[src/rtl/tmp101_temp_formatter_pkg.sv]
// Shared definitions for the TMP101 read path: formatter FSM state encoding,
// sensor resolution constants and the fractional-tenths helper.
package tmp101_temp_formatter_pkg;

    // TMP101 in 12-bit mode: 8 integer bits, 4 fraction bits (1/16 degree C).
    localparam int TEMP_WIDTH = 12;
    localparam int FRAC_BITS  = 4;
    localparam int INT_BITS   = TEMP_WIDTH - FRAC_BITS;

    // Formatter FSM encoding, kept as plain constants for legacy tools.
    localparam logic [1:0] ST_IDLE     = 2'd0;
    localparam logic [1:0] ST_WAIT_LSB = 2'd1;
    localparam logic [1:0] ST_CONVERT  = 2'd2;
    localparam logic [1:0] ST_DONE     = 2'd3;

    // Truncated tenths digit of a sixteenths fraction: (frac * 10) >> 4.
    function automatic logic [3:0] tenths_of(input logic [FRAC_BITS-1:0] frac);
        logic [7:0] prod;
        prod = {4'd0, frac} * 8'd10;
        return prod[7:4];
    endfunction

endpackage

[src/rtl/tmp101_temp_formatter_bin2bcd8.sv]
// Sequential double-dabble: converts an 8-bit binary value to three BCD
// digits, one bit per cycle. A start pulse loads the operand; done is high
// for exactly one cycle after the eighth shift.
module Bin2BCD8
    import tmp101_temp_formatter_pkg::*;
(
    input  logic                clk,
    input  logic                rst_n,
    input  logic                start,
    input  logic [INT_BITS-1:0] bin,
    output logic                done,
    output logic [3:0]          hundreds,
    output logic [3:0]          tens,
    output logic [3:0]          ones
);

    logic [7:0] shreg;
    logic [3:0] cnt;
    logic       active;
    logic [3:0] h_r, t_r, o_r;
    logic [3:0] h_adj, t_adj, o_adj;

    function automatic logic [3:0] add3(input logic [3:0] d);
        return (d >= 4'd5) ? d + 4'd3 : d;
    endfunction

    // Add-3 correction applied to every digit ahead of each shift.
    always_comb begin
        h_adj = add3(h_r);
        t_adj = add3(t_r);
        o_adj = add3(o_r);
    end

    // Load on start, then shift one binary bit into the BCD digits per cycle.
    always_ff @(posedge clk or negedge rst_n) begin
        if (!rst_n) begin
            shreg  <= '0;
            cnt    <= '0;
            active <= 1'b0;
            h_r    <= '0;
            t_r    <= '0;
            o_r    <= '0;
        end else if (start) begin
            shreg  <= bin;
            cnt    <= '0;
            active <= 1'b1;
            h_r    <= '0;
            t_r    <= '0;
            o_r    <= '0;
        end else if (active) begin
            if (cnt == 4'd8) begin
                active <= 1'b0;
            end else begin
                {h_r, t_r, o_r, shreg} <= {h_adj, t_adj, o_adj, shreg} << 1;
                cnt <= cnt + 4'd1;
            end
        end
    end

    assign done     = active && (cnt == 4'd8);
    assign hundreds = h_r;
    assign tens     = t_r;
    assign ones     = o_r;

endmodule

[src/rtl/tmp101_temp_formatter.sv]
// Collects the MSB/LSB bytes of a TMP101 temperature read, converts the
// reading to sign + BCD magnitude (tenths truncated) and presents it with a
// one-cycle DataValid. Timeouts and stray bytes pulse FrameError; FrameStart
// silently aborts any frame in progress. State is exposed on State for debug.
module tmp101_temp_formatter
    import tmp101_temp_formatter_pkg::*;
#(
    parameter logic [19:0] TimeoutCycles = 20'd600000
) (
    input  logic                  clock,
    input  logic                  Reset,
    input  logic                  FrameStart,
    input  logic                  ByteValid,
    input  logic [7:0]            ReceivedData,
    output logic [TEMP_WIDTH-1:0] Temperature,
    output logic                  Sign,
    output logic [3:0]            Hundreds,
    output logic [3:0]            Tens,
    output logic [3:0]            Ones,
    output logic [3:0]            Tenths,
    output logic                  DataValid,
    output logic                  Busy,
    output logic                  FrameError,
    output logic [1:0]            State
);

    localparam logic [19:0] TIMEOUT_LAST = TimeoutCycles - 20'd1;

    logic [1:0]            state;
    logic [7:0]            msb_r;
    logic [19:0]           cnt;
    logic [TEMP_WIDTH-1:0] pend_temp;
    logic [3:0]            pend_tenths;

    logic [TEMP_WIDTH-1:0] new_temp;
    logic [TEMP_WIDTH:0]   mag;
    logic                  cvt_start;
    logic                  cvt_done;
    logic [3:0]            cvt_h, cvt_t, cvt_o;
    logic                  unused_bits;

    // Assemble the reading from the held MSB and the arriving LSB; the
    // magnitude is one bit wider so that -128.0 (0x800) negates cleanly.
    always_comb begin
        new_temp = {msb_r, ReceivedData[7:4]};
        if (new_temp[TEMP_WIDTH-1])
            mag = '0 - {new_temp[TEMP_WIDTH-1], new_temp};
        else
            mag = {1'b0, new_temp};
    end

    // Low LSB nibble carries no data in 12-bit mode; mag[12] is always zero.
    assign unused_bits = ^{mag[TEMP_WIDTH], ReceivedData[3:0]};

    // Kick the converter in the same cycle the LSB is accepted.
    assign cvt_start = (state == ST_WAIT_LSB) && ByteValid && !FrameStart;

    Bin2BCD8 u_bin2bcd (
        .clk      (clock),
        .rst_n    (Reset),
        .start    (cvt_start),
        .bin      (mag[TEMP_WIDTH-1:FRAC_BITS]),
        .done     (cvt_done),
        .hundreds (cvt_h),
        .tens     (cvt_t),
        .ones     (cvt_o)
    );

    // Frame FSM, byte capture, timeout counter and output registers.
    always_ff @(posedge clock or negedge Reset) begin
        if (!Reset) begin
            state       <= ST_IDLE;
            msb_r       <= '0;
            cnt         <= '0;
            pend_temp   <= '0;
            pend_tenths <= '0;
            Temperature <= '0;
            Sign        <= 1'b0;
            Hundreds    <= '0;
            Tens        <= '0;
            Ones        <= '0;
            Tenths      <= '0;
            DataValid   <= 1'b0;
            FrameError  <= 1'b0;
        end else begin
            DataValid  <= 1'b0;
            FrameError <= 1'b0;
            if (FrameStart) begin
                // A byte arriving with FrameStart is the MSB of the new frame.
                if (ByteValid) begin
                    msb_r <= ReceivedData;
                    cnt   <= '0;
                    state <= ST_WAIT_LSB;
                end else begin
                    state <= ST_IDLE;
                end
            end else begin
                case (state)
                    ST_IDLE: begin
                        if (ByteValid) begin
                            msb_r <= ReceivedData;
                            cnt   <= '0;
                            state <= ST_WAIT_LSB;
                        end
                    end
                    ST_WAIT_LSB: begin
                        if (ByteValid) begin
                            pend_temp   <= new_temp;
                            pend_tenths <= tenths_of(mag[FRAC_BITS-1:0]);
                            state       <= ST_CONVERT;
                        end else if (cnt == TIMEOUT_LAST) begin
                            FrameError <= 1'b1;
                            state      <= ST_IDLE;
                        end else begin
                            cnt <= cnt + 20'd1;
                        end
                    end
                    ST_CONVERT: begin
                        if (ByteValid)
                            FrameError <= 1'b1;
                        if (cvt_done) begin
                            Temperature <= pend_temp;
                            Sign        <= pend_temp[TEMP_WIDTH-1];
                            Hundreds    <= cvt_h;
                            Tens        <= cvt_t;
                            Ones        <= cvt_o;
                            Tenths      <= pend_tenths;
                            DataValid   <= 1'b1;
                            state       <= ST_DONE;
                        end
                    end
                    default: begin
                        if (ByteValid)
                            FrameError <= 1'b1;
                        state <= ST_IDLE;
                    end
                endcase
            end
        end
    end

    assign Busy  = (state == ST_WAIT_LSB) || (state == ST_CONVERT);
    assign State = state;

endmodule

[config.mk]
export PLATFORM = ihp-sg13g2
export DESIGN_NAME = tmp101_temp_formatter
export DESIGN_NICKNAME = d
export VERILOG_FILES = /design/src/rtl/tmp101_temp_formatter_pkg.sv /design/src/rtl/tmp101_temp_formatter_bin2bcd8.sv /design/src/rtl/tmp101_temp_formatter.sv
export SDC_FILE = /design/constraint.sdc
export NUM_CORES = 1
export LEC_CHECK = 0
export BUFFER_PORTS_ARGS = -buffer_cell sg13g2_buf_2
export CAP_MARGIN = 20
export CORE_MARGIN = 20
export CORE_UTILIZATION = 53
export CTS_CLUSTER_DIAMETER = 150
export DETAILED_ROUTE_END_ITERATION = 8
export GPL_TIMING_DRIVEN = 1
export HOLD_SLACK_MARGIN = 0.12
export PLACE_DENSITY = 0.76
export SLEW_MARGIN = 10
export SYNTH_ARGS = -nofsm -noshare
export SYNTH_HDL_FRONTEND = slang
export SYNTH_SLANG_ARGS = --single-unit
[constraint.sdc]
create_clock -name clock -period 1.35 [get_ports clock]
set_input_delay 0.27 -clock clock [delete_from_list [all_inputs] [get_ports clock]]
set_output_delay 0.27 -clock clock [all_outputs]
set_load 0.02 [all_outputs]
==> results of run 1 <==
[stage by stage]
| step | utilization [%] | area, sq um | cells | hold WS [ps] |
|---|---|---|---|---|
| 2_1_floorplan | - | 9009 | 483 | 262.3 |
| 3_3_place_gp | 59.59 | 9669 | 563 | 271.9 |
| 3_5_place_dp | 59.59 | 9669 | 563 | 275.9 |
| 4_1_cts | 63.13 | 10240 | 600 | 143.4 |
| 5_1_grt | 63.69 | 10330 | 606 | 135.2 |
| 6_report | 63.69 | 10330 | 606 | 158.9 |
[metal layers]
metal   part of all wire, %  vias to the layer above
Metal3                   43                      113
Metal2                   54                     1803
Metal1                    -                     2025
Metal5                    0                        -
Metal4                  3.6                        0
[sequential cells by signal (all words and copies together) (netlist names), 2 cells and up]
name	cells
u_bin2bcd.ones	4
State	2
pend_tenths	4
u_bin2bcd.shreg	8
Hundreds	4
u_bin2bcd.tens	4
Tens	4
msb_r	8
cnt	20
Temperature	12
u_bin2bcd.cnt	4
pend_temp	12
Tenths	4
u_bin2bcd.hundreds	4
Ones	4
[power by group through the flow]
stage / clock network (mW) / logic, mW / registers [mW]
after floorplan: 0 / 1.04 / 5.25
after global placement: 0 / 1.36 / 5.29
after detailed placement: 0 / 1.41 / 5.32
after CTS: 1.69 / 1.44 / 5.28
after global routing: 1.81 / 1.60 / 5.33
final: 1.65 / 1.45 / 5.28
[cell usage after synthesis (9+ instances only)]
master / instances / area share, %
nand3_1: 25 / 2.5
nor2_1: 29 / 2.3
o21ai_1: 49 / 4.9
nor2b_1: 9 / 0.91
a22oi_1: 10 / 1.2
nand4_1: 12 / 1.5
and2_1: 21 / 2.1
inv_1: 14 / 0.85
a21o_1: 11 / 1.6
nor4_1: 11 / 1.3
xor2_1: 12 / 1.9
mux2_1: 49 / 9.9
nand2_1: 32 / 2.6
a21oi_1: 21 / 2.1
buf_1: 33 / 2.7
dfrbpq_1: 101 / 55
a221oi_1: 10 / 1.6
[kinds of logic after synthesis]
kind of cell           share of synthesized area [%]
multiplexers                                   9.883
XOR/XNOR                                       2.905
AND/OR/NAND/NOR                                16.16
buffers and inverters                          4.619
flip-flops                                     55.00
AO/OA/AOI/OAI                                  11.43
[worst max-delay path by stage]
| stage | start | endpoint | slack, ps | depth (start not counted) |
|---|---|---|---|---|
| floorplan | State[1] | cnt[9] | -6 | 8 |
| global placement | cnt[0] | cnt[19] | 40 | 7 |
| detailed placement | cnt[3] | cnt[19] | -70 | 7 |
| CTS | cnt[9] | cnt[18] | 8 | 8 |
| global route | cnt[0] | cnt[17] | -150 | 8 |
| finish | cnt[0] | cnt[18] | -10 | 9 |
[worst max-delay path, delay by kind of cell, from the launching register on]
family                 cells  cell delay, ps
AOI/OAI and AO/OA          1             120
DFF                        1             200
buffers and inverters      3             370
and+or+nand+nor            5             540
[layout make-up]
cell class | count | share of cell area, %
Clock buffer | 17 | 3.792
Sequential cell | 101 | 47.96
Inverter | 14 | 0.7374
Timing Repair Buffer | 134 | 11.39
Multi-Input combinational cell | 329 | 35.53
Clock inverter | 11 | 0.5794
[what timing repair did]
item                       4_1_cts  5_1_grt
gates resized for setup          2       15
hold endpoints to repair         5        0
setup endpoints to repair        3       12
hold buffers                     5        0
setup buffers                    4        6
pin swaps                        3       11
==> impl_metrics.tcl, run 1 <==
set metrics [dict create \
    cts_buffers 17 \
    final_cell_mix "dfrbpq_1 (96), buf_2 (71), buf_1 (55)" \
    synth_ff_type "dfrbpq_1" \
    clock_path_buffers 2 \
    setup-violations-final 3 \
    clkPwrFrac_pct 19.7 \
    power_mw 8.381 \
    drv_fanout 1 \
    die_y_microns 170.3 \
    rsz0062_at_grt "true" \
    metal2_usage_pct 19.48 \
    clock_skew_ps 5.170 \
    metal3_usage_pct 11.06 \
    yosys_warnings 1 \
    ys_seq_area_share_pct 55.00 \
    tightest_slew_ps 286.1 \
    grt_pass1_vias 3957 \
    coreArea_sq_mm 0.01623 \
    setup_slack_ps -9.800 \
    final_layout_size_suffix_gt1_share_pct 18.15 \
    p_comb_share_pct 17.2 \
    drtAntennaViolNets 0 \
    synth.distinct_cells 31 \
    routedWlPerCell_microns 25.67 \
    cts_max_level 4 \
    synthCells 483 \
    io_buffers 45 \
    regToRegSetupSlack_ps -10 \
    num_vias 3941 \
    seqPwrFrac_pct 63.0 \
    violations "fanout limit, setup timing" \
    setup_tns_ps -16.90 \
    use_metal4_pct 0.01585 \
    wl_metal4_microns 559 \
    period_needed_ps 1360 \
    syn_area_per_cell_sq_um 18.62 \
    relSlewSlack_pct 88.59 \
    dp_hpwl_microns 11480 \
    rr_worst_depth 9 \
    fmax_ghz 0.7354 \
    fp.dieW_microns 170.3 \
    peakVddDrop_mv 12.39 \
    grt_max_degree 17 \
    wl_metal2_microns 8340 \
    p_int_mw 6.544 \
    io_pins 46 \
    p_switching_mw 1.837 \
    postRouteWirelength_microns 15550 \
    diodes 0 \
    overflow 0 \
    final_nets 609 \
    metal3_length_microns 6654 \
    drt_iter0_markers 183 \
    area_delta_synth_final_pct 14.88 \
    cp_cell_sequence "nand4_1 -> buf_4 -> nor4_2 -> buf_2 -> nand4_1 -> buf_2 -> nand2_2 -> nand3_1 -> a21o_1" \
    cts_tree "built" \
    multi_input_area_sq_mm 0.003672 \
    hp-class "in -> reg" \
    grt.busiest_layer "Metal2" \
    hold-path-endpoint "pend_temp[2]" \
    path_class "reg -> reg" \
    worst_r2r_endpoint "cnt[18]" \
    cts_root_buf "buf_4" \
    worstHoldPathCells 2 \
    taps 0 \
    worst-path-max-fanout 4 \
    power_density_mw_per_mm2 811.0 \
    dieArea_sq_mm 0.02900 \
    first_pass_iters 4 \
    hold_viol_final 0 \
    synth-seq-cells 101 \
    drcViolationCount 0 \
    clk_latency_ps 340 \
    cts_sinks 101 \
    power.leakage_nw 433.7 \
    period_share_pct 100.7 \
    syn-num-nets 495 \
    fillers 798 \
    reg2reg_from "cnt[0]" \
    cp_slowest_cell "dfrbpq_2" \
    via_per_inst 6.503 \
    cp.required_ps 1570 \
    max_stage_delay_ps 200 \
    pre_cts_ws_ps -69.75 \
    worstHoldStart "ReceivedData[6]" \
    rows 33 \
    cp-end-kind "register" \
    grt_usage_pct 7.388 \
    final_common_cell "dfrbpq_1" \
    start_util_pct 55.44 \
    slew_viol_final 0 \
    place_congestion 0.4710 \
    start_kind "register" \
    path_clk_slew_ps 40 \
    arrival_ps 1580 \
    final-seq-area_sq_mm 0.004957 \
    maxCapViolCount 0 \
    status "finished, violations left" \
    syn-cell-area_sq_mm 0.008996 \
    p_sw_share_pct 21.92 \
    grt_pass1_wl_microns 24840 \
    antenna_found_initial 0 \
]
Note: power is estimated with default switching activity, not from simulation.
==> run 2, diff against run 1 <==
--- a/config.mk
+++ b/config.mk
@@ -5,6 +5,7 @@
 export SDC_FILE = /design/constraint.sdc
 export NUM_CORES = 1
 export LEC_CHECK = 0
+export ABC_AREA = 1
 export BUFFER_PORTS_ARGS = -buffer_cell sg13g2_buf_2
 export CAP_MARGIN = 20
 export CORE_MARGIN = 20
==> impl_metrics.tcl, run 2 <==
set metrics [dict create \
    cp.required_ps 1570 \
    yosys_warnings 1 \
    relSlewSlack_pct 90.01 \
    synth.top_cell.area_share_pct 55.85 \
    syn-num-nets 573 \
    drv_fanout 1 \
    setup-violations-final 0 \
    pre_cts_ws_ps -71.80 \
    rsz0062_at_grt "true" \
    overflow 0 \
    clk_latency_ps 340 \
    power.leakage_nw 423.2 \
    power_density_mw_per_mm2 838.5 \
    final_cell_mix "dfrbpq_1 (100), inv_1 (87), nand2_1 (78)" \
    coreArea_sq_mm 0.01611 \
    drtAntennaViolNets 0 \
    status "finished, violations left" \
    regToRegSetupSlack_ps 70 \
    reg2reg_from "cnt[4]" \
    p_switching_mw 2.065 \
    slew_viol_final 0 \
    yosys-top-cells-area "dfrbpq_1 (56%), nand2_1 (6.7%), a21oi_1 (5.7%)" \
    final_common_cell "dfrbpq_1" \
    antenna_found_initial 0 \
    yosysTopAreaCell "dfrbpq_1" \
    first_pass_iters 4 \
    largest_reg_flops 20 \
    worstHoldStart "ReceivedData[4]" \
    hold-path-endpoint "msb_r[4]" \
    maxCapViolCount 0 \
    startpoint "cnt[4]" \
    largest-register "cnt" \
    path_clk_slew_ps 40 \
    power_mw 8.703 \
    path_class "reg -> reg" \
    final_layout_size_suffix_gt1_share_pct 17.12 \
    fp.dieW_microns 169.3 \
    dieArea_sq_mm 0.02866 \
    synth-seq-cells 101 \
    final-seq-area_sq_mm 0.004950 \
    postRouteWirelength_microns 15780 \
    largestRegisters "cnt: 20 flops, Temperature: 12 flops, pend_temp: 12 flops" \
    rr_worst_depth 11 \
    synth.distinct_cells 30 \
    area_delta_synth_final_pct 17.14 \
    cp-end-kind "register" \
    arrival_ps 1500 \
    num_vias 4252 \
    cts_root_buf "buf_4" \
    io_pins 46 \
    synth_ff_type "dfrbpq_1" \
    grt_pass1_vias 4144 \
    worst_r2r_endpoint "cnt[19]" \
    dp_hpwl_microns 11970 \
    start_util_pct 55.01 \
    grt_usage_pct 7.539 \
    setup_slack_ps 71.35 \
    final_nets 704 \
    clock_path_buffers 2 \
    cts_buffers 17 \
    taps 0 \
    syn_area_per_cell_sq_um 15.79 \
    drcViolationCount 0 \
    hold_viol_final 0 \
    worst-path-max-fanout 3 \
    grt_pass1_wl_microns 25260 \
    syn-cell-area_sq_mm 0.008860 \
    worstHoldPathCells 3 \
    start_kind "register" \
    p_comb_share_pct 19.6 \
    routedWlPerCell_microns 22.51 \
    cts_max_level 4 \
    seqPwrFrac_pct 61.2 \
    synth.most_common_cell "dfrbpq_1" \
    period_share_pct 94.71 \
    die_y_microns 169.3 \
    wl_metal4_microns 585 \
    synth_common_cells "dfrbpq_1 (101), nand2_1 (82), inv_1 (80), nor2_1 (64), a21oi_1 (56)" \
    p_int_mw 6.637 \
    tightest_slew_ps 250.5 \
    clock_skew_ps 5.481 \
    synthCells 561 \
    peakVddDrop_mv 10.68 \
    via_per_inst 6.066 \
    io_buffers 45 \
    place_congestion 0.4839 \
    p_sw_share_pct 23.73 \
    metal3_length_microns 6703 \
    cts_tree "built" \
    cts_sinks 101 \
    drt_iter0_markers 208 \
    diodes 0 \
    clkPwrFrac_pct 19.2 \
    hp-class "in -> reg" \
    fmax_ghz 0.7821 \
    wl_metal2_microns 8476 \
    rows 33 \
    multi_input_area_sq_mm 0.003309 \
    violations "fanout limit" \
    fin_util_pct 64.44 \
    fillers 782 \
    period_needed_ps 1279 \
    grt_max_degree 17 \
    ys_seq_area_share_pct 55.85 \
]
==> run 2: changes by cell type after synthesis, sizes merged, moves of 6 or more <==
cell,change
a21oi,+35
a221oi,-9
and2,-20
buf,-21
inv,+69
mux2,-38
nand2,+52
nand3,+6
nand4,-7
nor2,+42
nor2b,-8
nor3,+12
nor4,-12
xor2,-11
==> run 2: cells by family after synthesis <==
kind of cell	after synthesis	synth area share, %
simple gates	217	19.89
mux	11	2.253
flops	101	55.85
xor+xnor	3	0.4915
buf+inv	101	7.701
compound gates	128	13.82
==> run 2: area by class of cell <==
type                       count  area share, %
clock buffer                  17          3.776
clock inverter                11         0.5769
inverter                      83          4.510
multi-input combinational    359          31.89
sequential                   101          47.69
timing repair buffer         130          11.56
==> run 2: power by group through the flow <==
stage	clock network, mW	registers, mW	logic [mW]
floorplan	0	5.42	0.991
global placement	0	5.33	1.58
detailed placement	0	5.37	1.64
CTS	1.69	5.32	1.67
global route	1.80	5.38	1.91
finish	1.67	5.33	1.70
==> run 2: what timing repair did <==
item                                    in CTS  in global routing
endpoints found under the setup margin       8                 66
setup buffers                                0                 15
gates resized for setup                      1                 27
pin swaps                                    0                 12
endpoints found under the hold margin        6                  1
hold buffers                                 6                  1
==> run 2: stage by stage <==
step	setup TNS [ps]	hold slack (ps)	cell area, sq um	instances
after detailed placement	-213.6	284.8	9591	651
after CTS	0	123.7	10150	685
after floorplan	0	267.8	8860	561
after global placement	0	281.3	9591	651
final	0	138.4	10380	701
after global routing	-262.1	130.6	10380	701
==> run 2: critical path, cell delays in order, from the launching register on <==
cell and delay [ps]:
dfrbpq_1 200, inv_1 60, nor3_1 180, nand2_2 110
buf_1 110, nor3_2 110, nand2_1 110, inv_1 60
nand2_1 70, nand2_1 50, nand3_1 60, nand2_1 40
==> run 2: worst max-delay path by stage <==
| stage | end | slack [ps] | cells after the start |
|---|---|---|---|
| after global routing | cnt[2] | -40 | 11 |
| after detailed placement | u_bin2bcd.shreg[7] | -70 | 7 |
| after global placement | u_bin2bcd.shreg[7] | 9 | 7 |
| final | cnt[19] | 70 | 11 |
| after floorplan | msb_r[7] | 90 | 11 |
| after CTS | cnt[19] | 0.8 | 9 |
==> run 2: per-layer routing <==
layer   share of wire [%]  track usage [%]
Metal2                 54            19.60
Metal3                 42            11.50
Metal4                3.7          0.03210
Metal5               0.10                0
==> run 3, diff against run 2 <==
==> constraint.sdc (replaced) <==
create_clock -name clock -period 1.15 [get_ports clock]
set_input_delay 0.23 -clock clock [delete_from_list [all_inputs] [get_ports clock]]
set_output_delay 0.23 -clock clock [all_outputs]
set_load 0.02 [all_outputs]
==> impl_metrics.tcl, run 3 (same netlist as run 2, synthesis figures left out) <==
set metrics [dict create \
    hold-path-endpoint "cnt[19]" \
    start_kind "register" \
    setup_tns_ps -2890 \
    cts_tree "built" \
    die_y_microns 169.3 \
    antenna_found_initial 0 \
    routedWlPerCell_microns 23.29 \
    grt_usage_pct 8.221 \
    maxCapViolCount 0 \
    slew_viol_final 0 \
    design_area_sq_mm 0.01185 \
    path_clk_slew_ps 40 \
    hp-class "in -> reg" \
    final_nets 794 \
    power_density_mw_per_mm2 914.2 \
    path_class "reg -> reg" \
    drt_iter0_markers 282 \
    final_common_cell "buf_1" \
    rr_worst_depth 12 \
    largest_reg_flops 20 \
    rsz0062_at_grt "true" \
    largest-register "cnt" \
    regToRegSetupSlack_ps -110 \
    fp.dieW_microns 169.3 \
    largestRegisters "cnt: 20 flops, Temperature: 12 flops, pend_temp: 12 flops" \
    clk_latency_ps 340 \
    period_share_pct 109.3 \
    coreArea_sq_mm 0.01611 \
    crit_buf_inv 5 \
    power.leakage_nw 365.5 \
    clock_skew_ps 5.683 \
    place_area_sq_mm 0.01036 \
    first_pass_iters 5 \
    holdWs_ps 150.7 \
    cts_max_level 4 \
    cp_cell_sequence "inv_2 -> nand2_2 -> nor2_2 -> inv_2 -> nor2_2 -> inv_4 -> nand3_1 -> buf_2 -> nor2_2 -> buf_8 -> nand2_1 -> o21ai_1" \
    wl_metal4_microns 935 \
    max_stage_delay_ps 190 \
    worst_r2r_endpoint "msb_r[0]" \
    final_layout_size_suffix_gt1_share_pct 26.04 \
    period_needed_ps 1257 \
    fin_util_pct 73.59 \
    rows 33 \
    tightest_slew_ps 240.1 \
    cts_sinks 101 \
    reg2reg_from "State[1]" \
    io_buffers 45 \
    violations "fanout limit, setup timing" \
    path_common_cell "nor2_2" \
    dieArea_sq_mm 0.02866 \
    cp_top_family "simple AND/OR/NAND/NOR gates" \
    arrival_ps 1460 \
    worstHoldPathCells 4 \
    status "finished, violations left" \
    diodes 0 \
    worstHoldStart "FrameStart" \
    overflow 0 \
    cp.required_ps 1360 \
    cts_buffers 17 \
    start_util_pct 55.01 \
    place_congestion 0.4998 \
    worst-path-max-fanout 5 \
    peakVddDrop_mv 12.37 \
    grt_pass1_wl_microns 27620 \
    wl_metal2_microns 10190 \
    num_vias 4677 \
    setup-violations-final 55 \
    final_cell_mix "buf_1 (124), dfrbpq_1 (97), inv_1 (82)" \
    hold_viol_final 0 \
    grt_pass1_vias 4539 \
    fillers 665 \
    postRouteWirelength_microns 18430 \
    clock_path_buffers 2 \
    cts_root_buf "buf_4" \
    relSlewSlack_pct 90.42 \
    drtAntennaViolNets 0 \
    area_delta_synth_final_pct 33.79 \
    taps 0 \
    drcViolationCount 0 \
    grt_max_degree 17 \
    dp_hpwl_microns 12690 \
    cp_slowest_cell "dfrbpq_2" \
    metal3_length_microns 7268 \
    io_pins 46 \
    setup_slack_ps -107.3 \
    cp-end-kind "register" \
    fmax_ghz 0.7954 \
    via_per_inst 5.913 \
    drv_fanout 1 \
]
[run 3: worst reg2reg max path: stages, from the launching register on]
cell and delay, ps:
dfrbpq_2 190, inv_2 30, nand2_2 40, nor2_2 50
inv_2 40, nor2_2 50, inv_4 40, nand3_1 130
buf_2 130, nor2_2 180, buf_8 140, nand2_1 50
o21ai_1 40
[run 3: worst max-delay path by stage]
stage	from	to	slack (ps)	cells past startpoint
floorplan	State[0]	msb_r[7]	-70	11
global placement	u_bin2bcd.cnt[1]	Tenths[2]	-100	7
detailed placement	u_bin2bcd.cnt[1]	Tenths[3]	-140	7
CTS	cnt[9]	cnt[2]	-50	11
finish	State[1]	msb_r[0]	-110	12
global route	cnt[8]	cnt[2]	-250	11
[run 3: repair_timing]
item	in CTS	in global routing
resized for setup	27	102
endpoints found under the hold margin	7	0
pin swaps	12	26
setup buffers	14	13
hold buffers	6	0
endpoints found under the setup margin	86	90
[run 3: cell type report]
cell class / count / area, sq um / share of cell area [%]
clock inverters: 11 / 59.88 / 0.5051
multi-input cells: 359 / 3554 / 29.99
flip-flops and latches: 101 / 4955 / 41.80
clock buffers: 17 / 391.9 / 3.306
repair buffers: 220 / 2411 / 20.34
inverters: 83 / 480.8 / 4.056
[run 3: layer usage]
layer,GRT usage (%),share of wire [%],vias up
Metal2,22.01,55,2099
Metal3,12.09,39,184
Metal5,0,0.17,-
Metal4,0,5.1,4
Metal1,-,-,2390
[run 3: through the flow]
step | setup slack, ps | instances | total power [mW]
2_1_floorplan | -65.13 | 561 | 7.535
3_3_place_gp | -104.0 | 736 | 8.330
3_5_place_dp | -140.0 | 737 | 8.443
4_1_cts | -54.16 | 784 | 10.47
5_1_grt | -245.6 | 791 | 11.30
6_report | -107.3 | 791 | 10.84
[run 3: report_power, final]
part	internal [mW]	switching (mW)
Clock	1.08	0.881
Combinational	1.13	1.46
Sequential	5.95	0.340
